<file path="src/rtl/jk_driver.sv">
// Drives a downstream JK flip-flop with {J,K} = op for cmd_len+1 cycles.
// It models the expected Q, then compares that model against the fed-back Q for one CHECK cycle.
module jk_driver #(
  parameter int LEN_W = 4
) (
  input  logic             clk,
  input  logic             rst_n,
  input  logic             cmd_valid,
  output logic             cmd_ready,
  input  logic [1:0]       cmd_op,
  input  logic [LEN_W-1:0] cmd_len,
  input  logic             q_fb,
  output logic             J,
  output logic             K,
  output logic             busy,
  output logic             done,
  output logic             mismatch,
  output logic             err,
  output logic             exp_q
);

  typedef enum logic [1:0] {
    IDLE  = 2'd0,
    DRIVE = 2'd1,
    CHECK = 2'd2
  } state_t;

  localparam logic [LEN_W-1:0] CNT_ONE = {{(LEN_W-1){1'b0}}, 1'b1};

  state_t           r_state;
  state_t           w_next_state;
  logic [1:0]       r_op;
  logic [LEN_W-1:0] r_cnt;
  logic             r_j;
  logic             r_k;
  logic             r_exp;
  logic             r_err;
  logic             w_accept;
  logic             w_last;
  logic             w_exp_next;

  always_ff @(posedge clk) begin
    if (!rst_n) r_state <= IDLE;
    else        r_state <= w_next_state;
  end

  always_comb begin
    w_next_state = r_state;
    w_accept     = 1'b0;
    w_last       = 1'b0;
    case (r_state)
      IDLE: begin
        if (cmd_valid) begin
          w_accept     = 1'b1;
          w_next_state = DRIVE;
        end
      end
      DRIVE: begin
        if (r_cnt == '0) begin
          w_last       = 1'b1;
          w_next_state = CHECK;
        end
      end
      CHECK:   w_next_state = IDLE;
      default: w_next_state = IDLE;
    endcase
  end

  // Expected Q after one more clock of the downstream flip-flop under the latched op.
  always_comb begin
    w_exp_next = r_exp;
    case (r_op)
      2'b00:   w_exp_next = r_exp;
      2'b01:   w_exp_next = 1'b0;
      2'b10:   w_exp_next = 1'b1;
      default: w_exp_next = ~r_exp;
    endcase
  end

  always_ff @(posedge clk) begin
    if (!rst_n) begin
      r_op  <= 2'b00;
      r_cnt <= '0;
      r_j   <= 1'b0;
      r_k   <= 1'b0;
      r_exp <= 1'b0;
      r_err <= 1'b0;
    end else begin
      case (r_state)
        IDLE: begin
          if (w_accept) begin
            r_op       <= cmd_op;
            r_cnt      <= cmd_len;
            r_exp      <= q_fb;
            r_err      <= 1'b0;
            {r_j, r_k} <= cmd_op;
          end
        end
        DRIVE: begin
          r_exp <= w_exp_next;
          if (w_last) {r_j, r_k} <= 2'b00;
          else        r_cnt      <= r_cnt - CNT_ONE;
        end
        CHECK: begin
          if (mismatch) r_err <= 1'b1;
        end
        default: begin
          {r_j, r_k} <= 2'b00;
        end
      endcase
    end
  end

  assign cmd_ready = (r_state == IDLE) & rst_n;
  assign busy      = (r_state == DRIVE) | (r_state == CHECK);
  assign done      = (r_state == CHECK);
  assign mismatch  = done & (q_fb != r_exp);
  assign J         = r_j;
  assign K         = r_k;
  assign err       = r_err;
  assign exp_q     = r_exp;

endmodule

</file>
<file path="config.mk">
export PLATFORM = ihp-sg13g2
export DESIGN_NAME = jk_driver
export DESIGN_NICKNAME = d
export VERILOG_FILES = /design/src/rtl/jk_driver.sv
export SDC_FILE = /design/constraint.sdc
export NUM_CORES = 1
export LEC_CHECK = 0
export ABC_AREA = 1
export ABC_CLOCK_PERIOD_IN_PS = 1120
export BUFFER_PORTS_ARGS = -buffer_cell sg13g2_buf_2
export CAP_MARGIN = 15
export CELL_PAD_IN_SITES_DETAIL_PLACEMENT = 0
export CELL_PAD_IN_SITES_GLOBAL_PLACEMENT = 1
export CORE_AREA = 35 35 98 101
export DETAILED_ROUTE_END_ITERATION = 8
export DIE_AREA = 0 0 133 136
export PLACE_DENSITY = 0.65
export SLEW_MARGIN = 20
export SYNTH_ARGS = -nofsm -noshare
export SYNTH_HDL_FRONTEND = slang
export SYNTH_SLANG_ARGS = --single-unit
</file>
<file path="constraint.sdc">
create_clock -name clk -period 1.12 [get_ports clk]
set_clock_uncertainty 0.1 [all_clocks]
set_input_delay 0.224 -clock clk [delete_from_list [all_inputs] [get_ports clk]]
set_output_delay 0.224 -clock clk [all_outputs]
set_load 0.03 [all_outputs]
</file>
== Word-level counts from Yosys, hierarchy flattened ==
Cells that the tools add are included.
Word-level totals
  output and inout port bits: 8
  logic and storage cells: 57
  flip-flop bits (word level): 12
Cells by class
  bitwise operators: 5
  add/sub/neg operators: 1
  multiplexer cells: 21
  reductions and logical operators: 11
  equality and inequality tests: 12
Operator list (count)
  2-bit inequality test (second input constant): 6
  3-bit AND reduction: 4
  1-bit 2-to-1 mux: 10
  1-bit one-hot mux with 3 select lines: 3
  4-bit 2-to-1 mux: 2
  4-bit one-hot mux with 2 select lines: 1
  2-bit by 1-bit equality test with 1-bit output (second input constant): 2
  2-bit equality test (second input constant): 2
  2-bit logical NOT: 2
  4-bit logical NOT: 1
  2-bit 2-to-1 mux: 2
  1-bit one-hot mux with 2 select lines: 2
  2-bit one-hot mux with 2 select lines: 1
  2-bit AND reduction: 2
  2-bit nonzero test: 2
  4-bit by 1-bit subtractor with 4-bit output (second input constant): 1
  1-bit AND: 2
  2-bit by 1-bit inequality test with 1-bit output (second input constant): 1
  1-bit NOT: 2
  1-bit inequality test: 1
  1-bit OR: 1

== Longest topological paths before layout ==
  depth in word-level cells: 5
  mapped depth: 7
  mapped depth without buffers: 7

== Worst setup path before layout ==
Ideal clock, no wire load.
  path kind: reg-to-output
  from: register r_state[1]
  to: output mismatch
  stages on the path, launching flop included: 5
  setup slack: 3 ps
  required time: 796 ps
  data arrival time: 793 ps
  cells stage by stage: dfrbpq_1 inv_1 nor2_1 nand3b_1 inv_1
On the way
  longest elaborated chain between the ends: 2
RTL lines
  start: declaration: RTL line 30  | state_t r_state;
  start signal: assignment: RTL line 44  | else r_state <= w_next_state;
  2-bit equality test: RTL line 116  | assign done = (r_state == CHECK);
  net done: RTL line 16  | output logic done,
  1-bit AND: RTL line 117  | assign mismatch = done & (q_fb != r_exp);
  end: declaration: RTL line 17  | output logic mismatch,
The timed path passes the listed nets, and every way through them passes these cells.

== Worst setup path in the final report ==
  from: register r_state[1]
  to: output mismatch
On the way
  longest elaborated chain between the ends: 2
RTL lines (RTL line)
  2-bit equality test: 116
  1-bit AND: 117
Every way passes these cells.

==> out/qor.json <==
{
  "worst_setup_path": {
    "worst-path-buf-inv": 3,
    "worst_setup_path_end_kind": "primary output",
    "cp_data_arrival_time_ns": 0.75,
    "critPathMaxFanout": 3,
    "timing.setup.critical_path_class": "reg2out",
    "max_stage_delay_ns": 0.22,
    "cp-start-kind": "flop",
    "cp_top_family": "flip-flops",
    "critPathRequiredTime_ns": 0.80,
    "critical_path.cell_chain": "inv_2 > nor2_2 > nand3b_1 > inv_1 > buf_8",
    "worst_path_cell_with_the_longest_stage_delay": "sg13g2_dfrbpq_2"
  },
  "floorplanning": {
    "fp-row-count": 16,
    "floorplan.die_area_sq_um": 18100,
    "floorplan.initialDensity_pct": 31.9,
    "num_tap_cells": 0,
    "core_sq_um": 3800,
    "io_pins": 18,
    "die_w_microns": 133,
    "fp.dieH_microns": 136
  },
  "outcome": {
    "run_status": "completed"
  },
  "yosys": {
    "avgSynthCellArea_sq_um": 14.1,
    "netlist_area_sq_um": 1210,
    "netlist_instances": 86,
    "synth-seq-cells": 12,
    "library_cells_used_by_synthesis": 19,
    "yosys_warnings": 1,
    "synth_seq_area_share_pct": 48.4
  },
  "sta": {
    "finalWorstPathRequiredPeriod_ns": 1.07,
    "rsz0062_at_grt": "true",
    "max-slew-margin-rel_pct": 93.8,
    "layout_worst_path_cycle_share_pct": 95.7,
    "timing.fmax_mhz": 933,
    "tightest_slew_ns": 0.155,
    "holdWs_ns": 0.146,
    "drv_slew": 0,
    "finalHoldViolCount": 0,
    "fanout_violations": 0,
    "finalSetupViolCount": 0
  },
  "power_and_ir_drop": {
    "cellPowerDensity_nw_per_um2": 640,
    "cellLeakagePower_nw": 143,
    "worst_ir_drop_vdd_mv": 3.36
  },
  "placement": {
    "io_buffers": 17,
    "routability_congestion": 0.481,
    "place.detailed.hpwl_mm": 2.20
  },
  "grt": {
    "grt_util_all_layers_pct": 2.05,
    "grt_pass1_wl_mm": 4.00,
    "global_route.overflow_total": 0,
    "grt_max_degree": 8,
    "initial_antenna_violation_count": 0,
    "via_count_of_the_first_global_routing_pass": 655
  },
  "cells_and_area": {
    "nFillCells": 263,
    "layout.cells.most_common": "sg13g2_buf_2",
    "drive_above_1_share_pct": 28.0,
    "number_of_nets_in_the_finished_design": 137,
    "area.growth.synth_to_final_pct": 29.1,
    "finalCoreUtilization_pct": 41.2,
    "n_antenna_cell": 0,
    "most_used_cells_in_the_layout_excluding_fill_and_tap_cells": "sg13g2_buf_2 (19), sg13g2_nand2_1 (14), sg13g2_tiehi (12)"
  },
  "flow_run": {
    "cap_violations": 0
  },
  "clock_tree": {
    "worst_setup_hold_path_clk_slew_ns": 0.07,
    "clk_path_buf_depth": 2,
    "numClockSinks": 12,
    "cts-htree-levels": 1,
    "cts.hold.buffers_added": 0,
    "cts_tree": "built",
    "cts-buffers-inserted": 3,
    "root_buffer": "sg13g2_buf_2",
    "clock_latency_ns": 0.17
  },
  "worst_hold_path": {
    "hold_path.class": "in2reg"
  },
  "drt": {
    "route.antenna.remaining_nets": 0,
    "post-route-drc-count": 0,
    "drt_iter0_markers": 29,
    "num_vias": 607,
    "totalWireLength_mm": 2.60,
    "avgViaCountPerCell": 4.86,
    "post_drt_wl_per_cell_microns": 20.8,
    "first_pass_iters": 4
  }
}
## power breakdown
part,internal [mW],switching [mW]
clock network,0.0538,0.0890
logic,0.0845,0.124
registers,0.630,0.0217
## cells by family after synthesis
family          count (synthesis)  share of synthesized area [%]
buf+inv                        13                           7.47
other cells                     1                          0.598
xor+xnor                        1                           1.20
simple gates                   40                           27.7
compound gates                 19                           14.6
flops                          12                           48.4
## path summary, 6_finish.rpt
check / start / end / slack, ns / cells past startpoint
max: r_state[1]$_SDFFE_PN0P_ / mismatch / 0.05 / 5
min: cmd_op[1] / r_op[1]$_SDFFE_PN0P_ / 0.15 / 3
max reg2reg: r_state[1]$_SDFFE_PN0P_ / r_cnt[0]$_SDFFE_PN0P_ / 0.08 / 8
min reg2reg: K$_SDFFE_PN0P_ / K$_SDFFE_PN0P_ / 0.21 / 2
## worst reg2reg max path, stage delays in order, from the launching register on
cell             delay, ns
sg13g2_dfrbpq_2       0.21
sg13g2_buf_8          0.08
sg13g2_nor2b_2        0.06
sg13g2_buf_2          0.12
sg13g2_buf_1          0.11
sg13g2_nor2_1         0.04
sg13g2_a21oi_1        0.07
sg13g2_o21ai_1        0.07
sg13g2_nor2_1         0.06
## cell usage after synthesis
cell type | instances | area [sq um]
sg13g2_nand2_1 | 14 | 102
sg13g2_xnor2_1 | 1 | 14.5
sg13g2_buf_8 | 1 | 23.6
sg13g2_nand3_1 | 5 | 45.4
sg13g2_tiehi | 1 | 7.26
sg13g2_inv_2 | 1 | 7.26
sg13g2_nor2b_1 | 2 | 18.1
sg13g2_dfrbpq_1 | 12 | 588
sg13g2_nor2b_2 | 1 | 12.7
sg13g2_o21ai_1 | 9 | 81.6
sg13g2_nand3b_1 | 1 | 12.7
sg13g2_nor3_1 | 2 | 18.1
sg13g2_nand2b_1 | 2 | 18.1
sg13g2_inv_1 | 11 | 59.9
sg13g2_nor2_1 | 9 | 65.3
sg13g2_nand2_2 | 1 | 10.9
sg13g2_nor2_2 | 3 | 32.7
sg13g2_a21oi_1 | 9 | 81.6
sg13g2_a21oi_2 | 1 | 14.5
## area by class of cell
cell class / count / area [sq um] / share of cell area [%]
tie: 12 / 87.1 / 5.56
sequential: 12 / 593 / 37.8
clock buffer: 3 / 27.2 / 1.74
multi-input combinational: 60 / 532 / 33.9
inverter: 12 / 70.8 / 4.51
timing repair buffer: 26 / 258 / 16.4
## what timing repair did
action	4_1_cts	5_1_grt
pin swaps	1	2
resized for setup	4	6
setup buffers	2	2
endpoints found under the hold margin	0	0
setup endpoints to repair	2	4
## metrics by stage
step | total power [mW] | TNS (ns) | setup WS [ns] | area [sq um] | instances
2_1_floorplan | 0.798 | 0 | 0.00328 | 1290 | 97
3_3_place_gp | 0.856 | 0 | 0.138 | 1460 | 118
3_5_place_dp | 0.856 | 0 | 0.0850 | 1460 | 118
4_1_cts | 1.00 | 0 | 0.00204 | 1520 | 123
5_1_grt | 1.05 | -0.0437 | -0.0343 | 1570 | 125
6_report | 1.00 | 0 | 0.0479 | 1570 | 125
## flip-flops by register name (all words and copies together), names as in the netlist
| name | cells |
|---|---|
| J | 1 |
| K | 1 |
| err | 1 |
| exp_q | 1 |
| r_cnt | 4 |
| r_op | 2 |
| r_state | 2 |
## routing by layer
| metal | vias to the layer above | wire length, microns | global-route usage [%] |
|---|---|---|---|
| Metal1 | 352 | - | - |
| Metal2 | 251 | 1280 | 4.56 |
| Metal3 | 4 | 1290 | 3.73 |
| Metal4 | 0 | 30 | 0 |
| Metal5 | - | 0 | 0 |
(Power assumes the default switching activity.)
